### src/rtl/dht_transaction_ctrl.sv
// DHT11/DHT22 single-wire transaction controller: host start pulse, response check,
// pulse-width bit decode and checksum. Define DHT_AUTO_RETRY_EN for up to 2 automatic retries.
module dht_transaction_ctrl #(
  parameter int unsigned TICK_PER_US     = 50,
  parameter int unsigned START_LOW_US    = 18000,
  parameter int unsigned RELEASE_US      = 30,
  parameter int unsigned RESP_TIMEOUT_US = 200,
  parameter int unsigned BIT_THRESH_US   = 48,
  parameter int unsigned NUM_BITS        = 40,
  parameter int unsigned US_CNT_W        = 16
) (
  input  logic                clk,
  input  logic                rst_n,
  input  logic                start,
  input  logic                dq_in,
  output logic                dq_oe,
  output logic                busy,
  output logic                done,
  output logic                err_timeout,
  output logic                err_checksum,
`ifdef DHT_AUTO_RETRY_EN
  output logic [1:0]          retry_cnt,
`endif
  output logic [NUM_BITS-1:0] data_out
);

  localparam int unsigned PRE_W     = (TICK_PER_US > 1) ? $clog2(TICK_PER_US) : 1;
  localparam int unsigned BIT_W     = $clog2(NUM_BITS + 1);
  localparam int unsigned NUM_BYTES = NUM_BITS / 8;

  localparam logic [PRE_W-1:0]    PRE_LAST   = PRE_W'(TICK_PER_US - 1);
  localparam logic [US_CNT_W-1:0] START_LAST = US_CNT_W'(START_LOW_US - 1);
  localparam logic [US_CNT_W-1:0] RELEASE_T  = US_CNT_W'(RELEASE_US);
  localparam logic [US_CNT_W-1:0] TIMEOUT_T  = US_CNT_W'(RESP_TIMEOUT_US);
  localparam logic [US_CNT_W-1:0] THRESH_T   = US_CNT_W'(BIT_THRESH_US);
  localparam logic [BIT_W-1:0]    BITS_LAST  = BIT_W'(NUM_BITS - 1);

  typedef enum logic [3:0] {
    S_IDLE,
    S_START_LOW,
    S_RELEASE,
    S_RESP_LOW,
    S_RESP_HIGH,
    S_BIT_LOW,
    S_BIT_HIGH,
    S_CHECK,
    S_FINISH
  } state_e;

  state_e                state_q, state_d;
  logic                  dq_meta_q, dq_meta_d;
  logic                  dq_s_q, dq_s_d;
  logic                  dq_prev_q, dq_prev_d;
  logic [PRE_W-1:0]      pre_q, pre_d;
  logic [US_CNT_W-1:0]   us_q, us_d;
  logic [BIT_W-1:0]      bit_cnt_q, bit_cnt_d;
  logic [NUM_BITS-1:0]   shreg_q, shreg_d;
  logic [NUM_BITS-1:0]   data_q, data_d;
  logic                  err_to_q, err_to_d;
  logic                  err_ck_q, err_ck_d;
  logic                  dq_oe_q, dq_oe_d;
  logic                  busy_q, busy_d;
  logic                  done_q, done_d;
`ifdef DHT_AUTO_RETRY_EN
  logic [1:0]            retry_q, retry_d;
`endif

  logic                  rise, fall, us_tick, timeout, bit_val;
  logic                  to_fail, ck_fail;
  logic [7:0]            csum;

  always_comb begin : sync_path
    dq_meta_d = dq_in;
    dq_s_d    = dq_meta_q;
    dq_prev_d = dq_s_q;
    rise      = dq_s_q & ~dq_prev_q;
    fall      = ~dq_s_q & dq_prev_q;
  end

  always_comb begin : checksum
    csum = '0;
    for (int unsigned i = 1; i < NUM_BYTES; i++) begin
      csum = csum + shreg_q[NUM_BITS-8*i +: 8];
    end
  end

  always_comb begin : fsm
    state_d   = state_q;
    bit_cnt_d = bit_cnt_q;
    shreg_d   = shreg_q;
    data_d    = data_q;
    err_to_d  = err_to_q;
    err_ck_d  = err_ck_q;
`ifdef DHT_AUTO_RETRY_EN
    retry_d   = retry_q;
`endif
    to_fail   = 1'b0;
    ck_fail   = 1'b0;
    us_tick   = (pre_q == PRE_LAST);
    timeout   = (us_q >= TIMEOUT_T);
    bit_val   = (us_q > THRESH_T);

    case (state_q)
      S_IDLE: begin
        if (start) begin
          err_to_d  = 1'b0;
          err_ck_d  = 1'b0;
          bit_cnt_d = '0;
          shreg_d   = '0;
`ifdef DHT_AUTO_RETRY_EN
          retry_d   = '0;
`endif
          state_d   = S_START_LOW;
        end
      end
      S_START_LOW: begin
        if (us_tick && (us_q == START_LAST)) state_d = S_RELEASE;
      end
      S_RELEASE: begin
        // Our own release produces edges on the line; only trust it after RELEASE_US.
        if (fall && (us_q >= RELEASE_T)) state_d = S_RESP_LOW;
        else if (timeout)                to_fail = 1'b1;
      end
      S_RESP_LOW: begin
        if (rise)         state_d = S_RESP_HIGH;
        else if (timeout) to_fail = 1'b1;
      end
      S_RESP_HIGH: begin
        if (fall)         state_d = S_BIT_LOW;
        else if (timeout) to_fail = 1'b1;
      end
      S_BIT_LOW: begin
        if (rise)         state_d = S_BIT_HIGH;
        else if (timeout) to_fail = 1'b1;
      end
      S_BIT_HIGH: begin
        if (fall) begin
          shreg_d   = {shreg_q[NUM_BITS-2:0], bit_val};
          bit_cnt_d = bit_cnt_q + 1'b1;
          state_d   = (bit_cnt_q == BITS_LAST) ? S_CHECK : S_BIT_LOW;
        end else if (timeout) begin
          to_fail = 1'b1;
        end
      end
      S_CHECK: begin
        if (csum != shreg_q[7:0]) ck_fail = 1'b1;
        else                      state_d = S_FINISH;
      end
      S_FINISH: begin
        if (!err_to_q) data_d = shreg_q;
        state_d = S_IDLE;
      end
      default: state_d = S_IDLE;
    endcase

    // A failed attempt either restarts the start pulse (retry build) or ends the transaction.
    if (to_fail || ck_fail) begin
`ifdef DHT_AUTO_RETRY_EN
      if (retry_q != 2'd2) begin
        retry_d   = retry_q + 1'b1;
        err_to_d  = 1'b0;
        err_ck_d  = 1'b0;
        bit_cnt_d = '0;
        shreg_d   = '0;
        state_d   = S_START_LOW;
      end else
`endif
      begin
        err_to_d = to_fail;
        err_ck_d = ck_fail;
        state_d  = S_FINISH;
      end
    end

    if (state_d != state_q) begin
      pre_d = '0;
      us_d  = '0;
    end else begin
      pre_d = us_tick ? '0 : pre_q + 1'b1;
      us_d  = (us_tick && (us_q != '1)) ? us_q + 1'b1 : us_q;
    end

    dq_oe_d = (state_d == S_START_LOW);
    busy_d  = (state_d != S_IDLE);
    done_d  = (state_d == S_FINISH);
  end

  always_ff @(posedge clk or negedge rst_n) begin
    if (!rst_n) begin
      state_q   <= S_IDLE;
      dq_meta_q <= 1'b0;
      dq_s_q    <= 1'b0;
      dq_prev_q <= 1'b0;
      pre_q     <= '0;
      us_q      <= '0;
      bit_cnt_q <= '0;
      shreg_q   <= '0;
      data_q    <= '0;
      err_to_q  <= 1'b0;
      err_ck_q  <= 1'b0;
      dq_oe_q   <= 1'b0;
      busy_q    <= 1'b0;
      done_q    <= 1'b0;
`ifdef DHT_AUTO_RETRY_EN
      retry_q   <= '0;
`endif
    end else begin
      state_q   <= state_d;
      dq_meta_q <= dq_meta_d;
      dq_s_q    <= dq_s_d;
      dq_prev_q <= dq_prev_d;
      pre_q     <= pre_d;
      us_q      <= us_d;
      bit_cnt_q <= bit_cnt_d;
      shreg_q   <= shreg_d;
      data_q    <= data_d;
      err_to_q  <= err_to_d;
      err_ck_q  <= err_ck_d;
      dq_oe_q   <= dq_oe_d;
      busy_q    <= busy_d;
      done_q    <= done_d;
`ifdef DHT_AUTO_RETRY_EN
      retry_q   <= retry_d;
`endif
    end
  end

  assign dq_oe        = dq_oe_q;
  assign busy         = busy_q;
  assign done         = done_q;
  assign err_timeout  = err_to_q;
  assign err_checksum = err_ck_q;
  assign data_out     = data_q;
`ifdef DHT_AUTO_RETRY_EN
  assign retry_cnt    = retry_q;
`endif

endmodule

### config.mk
export PLATFORM = ihp-sg13g2
export DESIGN_NAME = dht_transaction_ctrl
export DESIGN_NICKNAME = d
export VERILOG_FILES = /design/src/rtl/dht_transaction_ctrl.sv
export SDC_FILE = /design/constraint.sdc
export NUM_CORES = 1
export LEC_CHECK = 0
export BUFFER_PORTS_ARGS = -buffer_cell sg13g2_buf_2
export CAP_MARGIN = 20
export CORE_MARGIN = 20
export CORE_UTILIZATION = 60
export DETAILED_ROUTE_END_ITERATION = 10
export GPL_ROUTABILITY_DRIVEN = 0
export PLACE_DENSITY_LB_ADDON = 0.12
export SLEW_MARGIN = 20
export SYNTH_ARGS = -nofsm -noshare
export SYNTH_HDL_FRONTEND = slang
export SYNTH_SLANG_ARGS = --single-unit
export TNS_END_PERCENT = 30
### constraint.sdc
create_clock -name clk -period 2.4 [get_ports clk]
set_input_delay 0.6 -clock clk [delete_from_list [all_inputs] [get_ports clk]]
set_output_delay 0.6 -clock clk [all_outputs]
set_load 0.02 [all_outputs]
==> results of run 1 <==
## path summary, 6_finish.rpt
path                                          start              endpoint  slack [ns]  cells past startpoint
worst max-delay path            us_q[8]$_DFFE_PN0P_  us_q[15]$_DFFE_PN0P_        0.40                     13
worst min-delay path            dq_meta_q$_DFF_PN0_   dq_prev_d$_DFF_PN0_        0.19                      0
worst max register to register  us_q[8]$_DFFE_PN0P_  us_q[15]$_DFFE_PN0P_        0.40                     13
worst min register to register  dq_meta_q$_DFF_PN0_   dq_prev_d$_DFF_PN0_        0.19                      0
max in group asynchronous                     rst_n  us_q[15]$_DFFE_PN0P_        1.36                      4
min in group asynchronous                     rst_n   dq_prev_d$_DFF_PN0_        0.40                      1
## cells in the final DEF, fill, tap and decap left out, types with 4 or more instances in the layout
cell / instances
nor2b_1: 7
nand2b_1: 7
nor3_1: 15
xor2_1: 21
nand2_1: 36
buf_1: 40
a21oi_2: 4
o21ai_1: 28
a21oi_1: 21
a22oi_1: 41
dfrbpq_1: 119
and2_1: 10
buf_2: 53
buf_8: 17
mux2_1: 37
a221oi_1: 7
nand3_1: 12
xnor2_1: 46
nor2_1: 52
nor4_1: 9
inv_1: 65
a21o_1: 8
buf_4: 34
nand4_1: 8
## kinds of logic (layout without fill, tap and decap cells)
| kind of cell | count (synthesis) | after routing | share of synthesized area, % |
|---|---|---|---|
| compound gates | 110 | 110 | 10.5 |
| xor+xnor | 67 | 67 | 8.79 |
| buf+inv | 102 | 209 | 7.66 |
| flops | 119 | 119 | 52.7 |
| mux | 39 | 39 | 6.43 |
| simple gates | 175 | 175 | 13.9 |
## power by group through the flow
stage	Combinational [mW]	Clock, mW	Sequential [mW]
floorplan	0.395	0	2.84
global placement	0.462	0	2.85
detailed placement	0.471	0	2.86
CTS	0.475	1.62	2.83
global route	0.524	1.72	2.83
finish	0.474	1.60	2.83
## layer usage
metal   routed length [um]  GRT usage (%)  share of wire, %  vias up
Metal2               10300           22.1                56     2002
Metal3                7220           11.7                40      127
Metal4                 762          0.147               4.2        0
Metal5                   0              0                 0        -
Metal1                   -              -                 -     2376
## cell type report
cell class | count | area, um2 | area share (%)
inverter | 56 | 305 | 2.49
timing repair buffer | 95 | 809 | 6.61
sequential | 119 | 5830 | 47.6
clock buffer | 49 | 856 | 7.00
clock inverter | 9 | 49.0 | 0.400
multi-input combinational | 391 | 4390 | 35.9
## registers in the layout (all words and copies together), names as in the netlist
name and cells:
data_out 40, shreg_q 40, us_q 16, bit_cnt_q 6
pre_q 6, state_q 3, busy 1, done 1
dq_meta_q 1, dq_oe 1, dq_prev_d 1, dq_prev_q 1
err_checksum 1, err_timeout 1
## stage by stage
stage / cells / power (mW) / cell area [um2]
6_report: 719 / 4.90 / 12200
3_3_place_gp: 661 / 3.31 / 11300
4_1_cts: 719 / 4.92 / 12200
5_1_grt: 719 / 5.08 / 12200
3_5_place_dp: 661 / 3.33 / 11300
2_1_floorplan: 612 / 3.23 / 11100
## worst reg2reg max path: cells and delay by family (launching register included)
kind                   cells  stage delay (ns)
buffers and inverters      2             0.32
flip-flops                 1             0.22
AND/OR/NAND/NOR            7             0.94
XOR/XNOR                   1             0.10
AO/OA/AOI/OAI              3             0.29
==> results.cfg, run 1 <==
[finish]
fin_util_pct = 68.3
area_growth_pct = 10.6
drive_gt1_share_pct = 16.4
final_nets = 716
antenna_cells = 0
fillCellCount = 842

[worst_setup_path]
critical_path.slowest_cell = nor4_2
required_ns = 2.69
worstSetupPathType = reg2reg
max_stage_delay_ns = 0.25
cp_num_buf_inv = 2
critPathMaxFanout = 8
critPathCaptureType = flop
critPathTopFamily = simple AND/OR/NAND/NOR gates
critPathLaunchType = flop
crit_chain = nor4_1 > nor2b_1 > nand2b_1 > nor4_2 > nand2_1 > o21ai_1 > nor4_1 > a21o_1 > xnor2_1 > or3_1 > buf_1 > buf_1 > a21oi_1
arrival_ns = 2.30

[timing]
final.setup.worst_slack_ns = 0.398
period_share_pct = 83.4
tns_ns = 0
tightest_slew_ns = 0.347
maxSlewViolCount = 0
rsz0062_at_grt = false
drv_fanout = 1
hold_viol = 0
whs_ns = 0.192
final.setup_skew_ns = 0.0119
setup_viol = 0
fmax_ghz = 0.499
fin_crit_ns = 2.00
max-slew-margin-rel_pct = 86.2

[logic_synthesis]
avgSynthCellArea_um2 = 18.1
synth_most_common_cell = dfrbpq_1
netlist_top_cells_count = 119 x dfrbpq_1, 56 x inv_1, 52 x nor2_1, 46 x xnor2_1, 41 x a22oi_1
ys_ff_latch = 119
synthFlopType = dfrbpq_1
synthDistinctLibCells = 40
syn-num-nets = 616
yosysWarnings = 1
synth_top_area_share_pct = 52.7
yosys.area.top_type = dfrbpq_1
yosys-top-cells-area = dfrbpq_1 53%, mux2_1 6.1%, xnor2_1 6.0%, a22oi_1 4.0%, nor2_1 3.4%
syn-cell-area_mm2 = 0.0111
yosysSeqAreaShare_pct = 52.7
syn_inst = 612

[detailed_routing]
avgViaCountPerCell = 6.27
wl_um = 18300
dr_total_vias = 4505
drt-initial-drc-count = 230
postRouteAntennaNets = 0
drc_errors = 0
drt_pass1_iterations = 4
routedWlPerCell_um = 25.4

[clock_tree]
cts_setup_buffers = 0
cts_tree = done
numCtsBuffers = 49
clk_latency_ns = 0.43
cts_root_buffer = buf_4
clockBufferDepth = 3
clkTransAtPathRegs_ns = 0.04
numClockSinks = 119
htreeDepth = 5
ctsResizeCount = 0
hold_buffers = 0

[grt]
first_global_vias = 4576
grt_overflow = 0
track_usage_pct = 8.16
grt_max_degree = 17
antenna_found_initial = 0
grt_pass1_wl_um = 29400

[place]
dp_hpwl_um = 13500
portBuffers = 48
place_ws_ns = 0.426

[power_and_ir_drop]
pwr-share-clk_pct = 32.6
seqPwrFrac_pct = 57.7
intPower_mw = 3.95
ir_drop_uv = 11500
p_switching_mw = 0.954
pwr-share-comb_pct = 9.7
swShare_pct = 19.5
p_per_area_mw_per_mm2 = 400
p_leak_nw = 429

[die]
core_area_mm2 = 0.0179
dieHeight_um = 176
die_area_mm2 = 0.0309
tapCellCount = 0
start_util_pct = 61.8
die_w_um = 176
rows = 35
io-pin-count = 49

[status]
violations = max-fanout violations
status = finished with violations

[worst_hold_path]
hold_path.class = reg2reg

[job]
drv_cap = 0
No activity file was read; power rests on OpenSTA's default activity.
==> run 2, diff against run 1 <==
--- a/config.mk
+++ b/config.mk
@@ -5,10 +5,11 @@
 export SDC_FILE = /design/constraint.sdc
 export NUM_CORES = 1
 export LEC_CHECK = 0
+export ABC_AREA = 1
 export BUFFER_PORTS_ARGS = -buffer_cell sg13g2_buf_2
 export CAP_MARGIN = 20
 export CORE_MARGIN = 20
-export CORE_UTILIZATION = 60
+export CORE_UTILIZATION = 59
 export DETAILED_ROUTE_END_ITERATION = 10
 export GPL_ROUTABILITY_DRIVEN = 0
 export PLACE_DENSITY_LB_ADDON = 0.12
==> constraint.sdc (replaced) <==
create_clock -name clk -period 1.9 [get_ports clk]
set_input_delay 0.475 -clock clk [delete_from_list [all_inputs] [get_ports clk]]
set_output_delay 0.475 -clock clk [all_outputs]
set_load 0.02 [all_outputs]
==> run 2 against run 1 <==
The flow finishes with violations (max-fanout violations, negative setup slack). Combinational power grew to 3.1 times the previous value. Global-route usage grew 1.0 points. Non-clock buffer count grew 98. Sequential share of layout area shrank 3.5 points. Clock power grew 27%. Synthesized cell count grew 10%. Sequential power grew 39%. Core utilization grew 5.6 points.
==> results.cfg, run 2 <==
[status]
status = finished with violations
violations = max-fanout violations, negative setup slack

[timing]
period_share_pct = 117
final.setup_skew_ns = 0.00932
setup_viol = 28
max-slew-margin-rel_pct = 88.5
maxSlewViolCount = 0
tns_ns = -8.15
fmax_ghz = 0.449
rsz0062_at_grt = true
tightest_slew_ns = 0.287
drv_fanout = 1
whs_ns = 0.145
hold_viol = 0
final.setup.worst_slack_ns = -0.328
fin_crit_ns = 2.23

[worst_setup_path]
crit_chain = inv_2 > nand2_2 > nand3_1 > buf_2 > nand2_2 > xnor2_1 > xnor2_1 > xnor2_1 > buf_1 > xnor2_1 > xnor2_1 > nor4_2 > nand2_1 > nor2_2 > nand3_1 > nand2_2 > nand2_2 > nor2b_2 > nor2_2 > buf_8 > nor3_2
required_ns = 2.19
cpMostUsedCell = xnor2_1
critPathLaunchType = flop
critical_path.slowest_cell = dfrbpq_2
arrival_ns = 2.51
worstSetupPathType = reg2reg
critPathCaptureType = flop
max_stage_delay_ns = 0.21
r2r_slack_ns = -0.33
critPathMaxFanout = 8

[clock_tree]
clockBufferDepth = 3
numCtsBuffers = 49
clk_latency_ns = 0.42
clkTransAtPathRegs_ns = 0.03
numClockSinks = 119
hold_buffers = 0
htreeDepth = 5
cts_root_buffer = buf_4
cts_tree = done

[detailed_routing]
dr_total_vias = 5168
drt-initial-drc-count = 299
drt_pass1_iterations = 4
avgViaCountPerCell = 5.74
postRouteAntennaNets = 0
wl_um = 20500
drc_errors = 0
routedWlPerCell_um = 22.7

[finish]
final_nets = 896
area_growth_pct = 22.1
final_area_mm2 = 0.0132
layout_common_cells = 129 x buf_1, 119 x nand2_1, 113 x dfrbpq_1
drive_gt1_share_pct = 20.7
antenna_cells = 0
final_common_cell = buf_1

[power_and_ir_drop]
p_per_area_mw_per_mm2 = 562
swShare_pct = 23.0
p_total_mw = 7.44
seqPwrFrac_pct = 52.8
p_leak_nw = 373
ir_drop_uv = 8820
p_switching_mw = 1.71
intPower_mw = 5.73
pwr-share-clk_pct = 27.3
pwr-share-comb_pct = 20.0

[place]
place_ws_ns = -0.296
dp_hpwl_um = 15400
dpl_cell_area_mm2 = 0.0121
portBuffers = 48

[grt]
grt_max_degree = 17
first_global_vias = 5315
grt_overflow = 0
antenna_found_initial = 0
track_usage_pct = 9.18
grt_pass1_wl_um = 33400

[logic_synthesis]
synthFlopType = dfrbpq_1
synth_top_area_share_pct = 53.8
syn-num-nets = 677
synth_most_common_cell = nand2_1
syn-cell-area_mm2 = 0.0108
syn_inst = 673
ys_ff_latch = 119
synthDistinctLibCells = 31
yosysSeqAreaShare_pct = 53.8
avgSynthCellArea_um2 = 16.1
yosys-top-cells-area = dfrbpq_1 54%, nand2_1 8.4%, o21ai_1 8.0%, xnor2_1 6.7%, inv_1 3.9%
yosys.area.top_type = dfrbpq_1
netlist_top_cells_count = 125 x nand2_1, 119 x dfrbpq_1, 95 x o21ai_1, 77 x inv_1, 50 x xnor2_1
yosysWarnings = 1

[die]
start_util_pct = 60.5
dieHeight_um = 176
die_area_mm2 = 0.0308
rows = 35
die_w_um = 176
tapCellCount = 0
core_area_mm2 = 0.0179
io-pin-count = 49

[worst_hold_path]
hold_path.class = in2reg

[job]
drv_cap = 0
[run 2: cells by family (layout without fill, tap and decap cells)]
kind of cell | after synthesis | after routing | synth area share, %
multiplexers | 1 | 1 | 0.167
XOR/XNOR | 51 | 51 | 6.83
buffers and inverters | 110 | 337 | 6.68
AND/OR/NAND/NOR | 275 | 275 | 22.5
AO/OA/AOI/OAI | 117 | 117 | 10.0
flip-flops | 119 | 119 | 53.8
[run 2: cell type report]
| type | count | area [um2] |
|---|---|---|
| multi-input combinational | 444 | 4360 |
| timing repair buffer | 193 | 1640 |
| fill | 817 | 4670 |
| clock inverter | 9 | 49.0 |
| inverter | 85 | 481 |
| clock buffer | 50 | 864 |
| sequential | 119 | 5840 |
[run 2: worst paths after layout]
path | startpoint | end | cells past startpoint
max | shreg_q[10]$_DFFE_PN0P_ | us_q[15]$_DFFE_PN0P_ | 21
min | dq_in | dq_meta_q$_DFF_PN0_ | 1
max reg2reg | shreg_q[10]$_DFFE_PN0P_ | us_q[15]$_DFFE_PN0P_ | 21
min reg2reg | dq_meta_q$_DFF_PN0_ | dq_prev_d$_DFF_PN0_ | 0
max in group asynchronous | rst_n | data_out[12]$_DFFE_PN0P_ | 3
min in group asynchronous | rst_n | shreg_q[10]$_DFFE_PN0P_ | 1
[run 2: metal layers]
| metal | share of wire (%) | global-route usage, % | routed length, um |
|---|---|---|---|
| Metal5 | 0.034 | 0 | 7 |
| Metal4 | 3.0 | 0.221 | 616 |
| Metal3 | 40 | 13.0 | 8150 |
| Metal2 | 57 | 24.9 | 11700 |
[run 2: metrics by stage]
stage	std cells	util, %
global route	900	73.9
CTS	894	73.5
floorplan	673	-
finish	900	73.9
global placement	820	67.4
detailed placement	820	67.4
[run 2: power groups by stage]
stage	clock network [mW]	registers (mW)	logic [mW]
6_report	2.03	3.93	1.49
5_1_grt	2.17	3.95	1.62
4_1_cts	2.04	3.93	1.49
3_5_place_dp	0	3.96	1.38
3_3_place_gp	0	3.95	1.34
2_1_floorplan	0	4.05	0.722
[run 2: critical path, delay by kind of cell, from the launching register on]
kind / cells / cell delay (ns)
buffers and inverters: 4 / 0.35
xor gates and xnor gates: 5 / 0.58
and+or+nand+nor: 12 / 0.95
DFF: 1 / 0.21
[run 2: repair_timing]
item,CTS,global route
resized for setup,14,7
gates cloned,0,0
pin swaps,25,10
setup buffers,15,8
setup endpoints to repair,28,29
==> run 3, diff against run 2 <==
--- a/config.mk
+++ b/config.mk
@@ -5,11 +5,10 @@
 export SDC_FILE = /design/constraint.sdc
 export NUM_CORES = 1
 export LEC_CHECK = 0
-export ABC_AREA = 1
 export BUFFER_PORTS_ARGS = -buffer_cell sg13g2_buf_2
 export CAP_MARGIN = 20
 export CORE_MARGIN = 20
-export CORE_UTILIZATION = 59
+export CORE_UTILIZATION = 60
 export DETAILED_ROUTE_END_ITERATION = 10
 export GPL_ROUTABILITY_DRIVEN = 0
 export PLACE_DENSITY_LB_ADDON = 0.12
==> run 3 against run 2 <==
The run ends with max-fanout violations unresolved. Worst setup slack gained 0.37 ns. Via count fell by 5.8%. Cell area down 4.3%. Power is 16% lower. Final cell count decreased by 15%. Hold slack worse by 0.013 ns. Register-to-register slack better by 0.37 ns. Flip-flop and latch count unchanged. Wire length down 5.8%. Non-clock buffer count down 49. First-iteration DRC count grew 5.4%. Sequential power fell by 9.4%. Critical path type unchanged. Critical endpoint is now err_timeout$_DFFE_PN0P_. Largest power group unchanged.
==> results.cfg, run 3 (synthesis gave the netlist of run 1 again) <==
[detailed_routing]
top_layer_used = Metal4
dr_total_vias = 4868
metal4WireLength_um = 789
drc_errors = 0
avgViaCountPerCell = 6.34
postRouteAntennaNets = 0
wl_metal2_um = 10800
dr_wl_metal3_um = 7680
routedWlPerCell_um = 25.1
wl_um = 19300
drt-initial-drc-count = 315
drt_pass1_iterations = 4

[timing]
hold_viol = 0
final.setup_skew_ns = 0.00908
tightest_slew_ns = 0.267
fin_crit_ns = 1.86
max-slew-margin-rel_pct = 89.4
tns_ns = 0
rsz0062_at_grt = true
final.setup.worst_slack_ns = 0.0373
setup_viol = 0
drv_fanout = 1
fmax_ghz = 0.537
maxSlewViolCount = 0
period_share_pct = 98.0

[worst_setup_path]
critPathCaptureType = flop
cp_num_buf_inv = 0
reg2reg_depth = 11
cpMostUsedCell = o21ai_1
critPathLaunchType = flop
critPathMaxFanout = 5
arrival_ns = 2.18
required_ns = 2.22
path_depth = 11
critical_path.slowest_cell = a221oi_1
r2r_slack_ns = 0.04
critPathTopFamily = compound AO/OA/AOI/OAI gates
crit_chain = a21o_2 > and3_1 > o21ai_1 > nand3_1 > a221oi_1 > o21ai_1 > o21ai_1 > xor2_1 > a22oi_1 > o21ai_1 > and2_1
worstSetupPathType = reg2reg
max_stage_delay_ns = 0.28

[die]
tapCellCount = 0
die_area_mm2 = 0.0309
core_area_mm2 = 0.0179
start_util_pct = 61.8
io-pin-count = 49
dieHeight_um = 176
rows = 35
die_w_um = 176

[grt]
first_global_vias = 4705
grt_pass1_wl_um = 30300
grt_overflow = 0
antenna_found_initial = 0
track_usage_pct = 8.34
grt_max_degree = 17

[clock_tree]
clockBufferDepth = 3
cts_root_buffer = buf_4
htreeDepth = 5
clkTransAtPathRegs_ns = 0.04
cts_tree = done
clk_latency_ns = 0.43
numCtsBuffers = 49
numClockSinks = 119

[finish]
area_growth_pct = 14.4
final_area_mm2 = 0.0127
final_nets = 765
drive_gt1_share_pct = 17.8
fin_util_pct = 70.7
antenna_cells = 0
layout_common_cells = 109 x dfrbpq_1, 89 x buf_1, 65 x inv_1
final_common_cell = dfrbpq_1

[worst_hold_path]
hold_depth = 1
hold_path.class = in2reg

[job]
drv_cap = 0

[power_and_ir_drop]
ir_drop_uv = 9360
p_total_mw = 6.27
p_per_area_mw_per_mm2 = 495
p_leak_nw = 402

[status]
status = finished with violations
violations = max-fanout violations

[place]
place_ws_ns = 0.00789
dpl_cell_area_mm2 = 0.0115
portBuffers = 48
dp_hpwl_um = 14000
run 3: changes by cell type in the layout (fill, tap and decap cells not counted), moves of 12 or more:
cell	delta
nand2_2	-20
buf_1	-40
nor3_2	-22
inv_1	-21
xor2_1	+20
a22oi_1	+41
mux2_1	+36
o21ai_1	-67
nand2_1	-84
nand3_1	-12
nor2_1	+27
run 3: layout make-up:
cell class                 instances  area [um2]
multi-input combinational        391        4440
timing repair buffer             144        1160
fill                             827        5250
inverter                          56         305
clock inverter                     9        49.0
sequential                       119        5850
clock buffer                      49         856
run 3: worst register-to-register path: stages (launching register included):
cell	delay, ns
dfrbpq_2	0.21
a21o_2	0.16
and3_1	0.10
o21ai_1	0.16
nand3_1	0.14
a221oi_1	0.28
o21ai_1	0.10
o21ai_1	0.09
xor2_1	0.15
a22oi_1	0.11
o21ai_1	0.14
and2_1	0.11
run 3: report_power, final:
group	internal (mW)	switching, mW	total [mW]
combinational	0.274	0.409	0.683
sequential	3.51	0.0522	3.56
clock	1.26	0.763	2.03
total	5.05	1.22	6.27
run 3: repair_timing:
| item | CTS | global route |
|---|---|---|
| endpoints found under the setup margin | 0 | 21 |
| hold buffers | 0 | 0 |
| resized for setup | 0 | 19 |
| setup buffers | 0 | 21 |
run 3: final timing paths:
check                                           to                    from
max reg2reg                err_timeout$_DFFE_PN0P_  shreg_q[9]$_DFFE_PN0P_
max                        err_timeout$_DFFE_PN0P_  shreg_q[9]$_DFFE_PN0P_
min in group asynchronous      dq_meta_q$_DFF_PN0_                   rst_n
max in group asynchronous     us_q[15]$_DFFE_PN0P_                   rst_n
min                            dq_meta_q$_DFF_PN0_                   dq_in
min reg2reg                    dq_prev_d$_DFF_PN0_     dq_meta_q$_DFF_PN0_
run 3: per-stage QoR:
step / instances / hold slack, ns
3_3_place_gp: 689 / 0.185
5_1_grt: 768 / 0.0918
4_1_cts: 747 / 0.121
3_5_place_dp: 689 / 0.186
6_report: 768 / 0.132
2_1_floorplan: 612 / 0.184
run 3: routing by layer:
layer	GRT usage [%]	up-vias
Metal4	0.0880	0
Metal5	0	-
Metal2	22.8	2238
Metal1	-	2475
Metal3	11.8	155
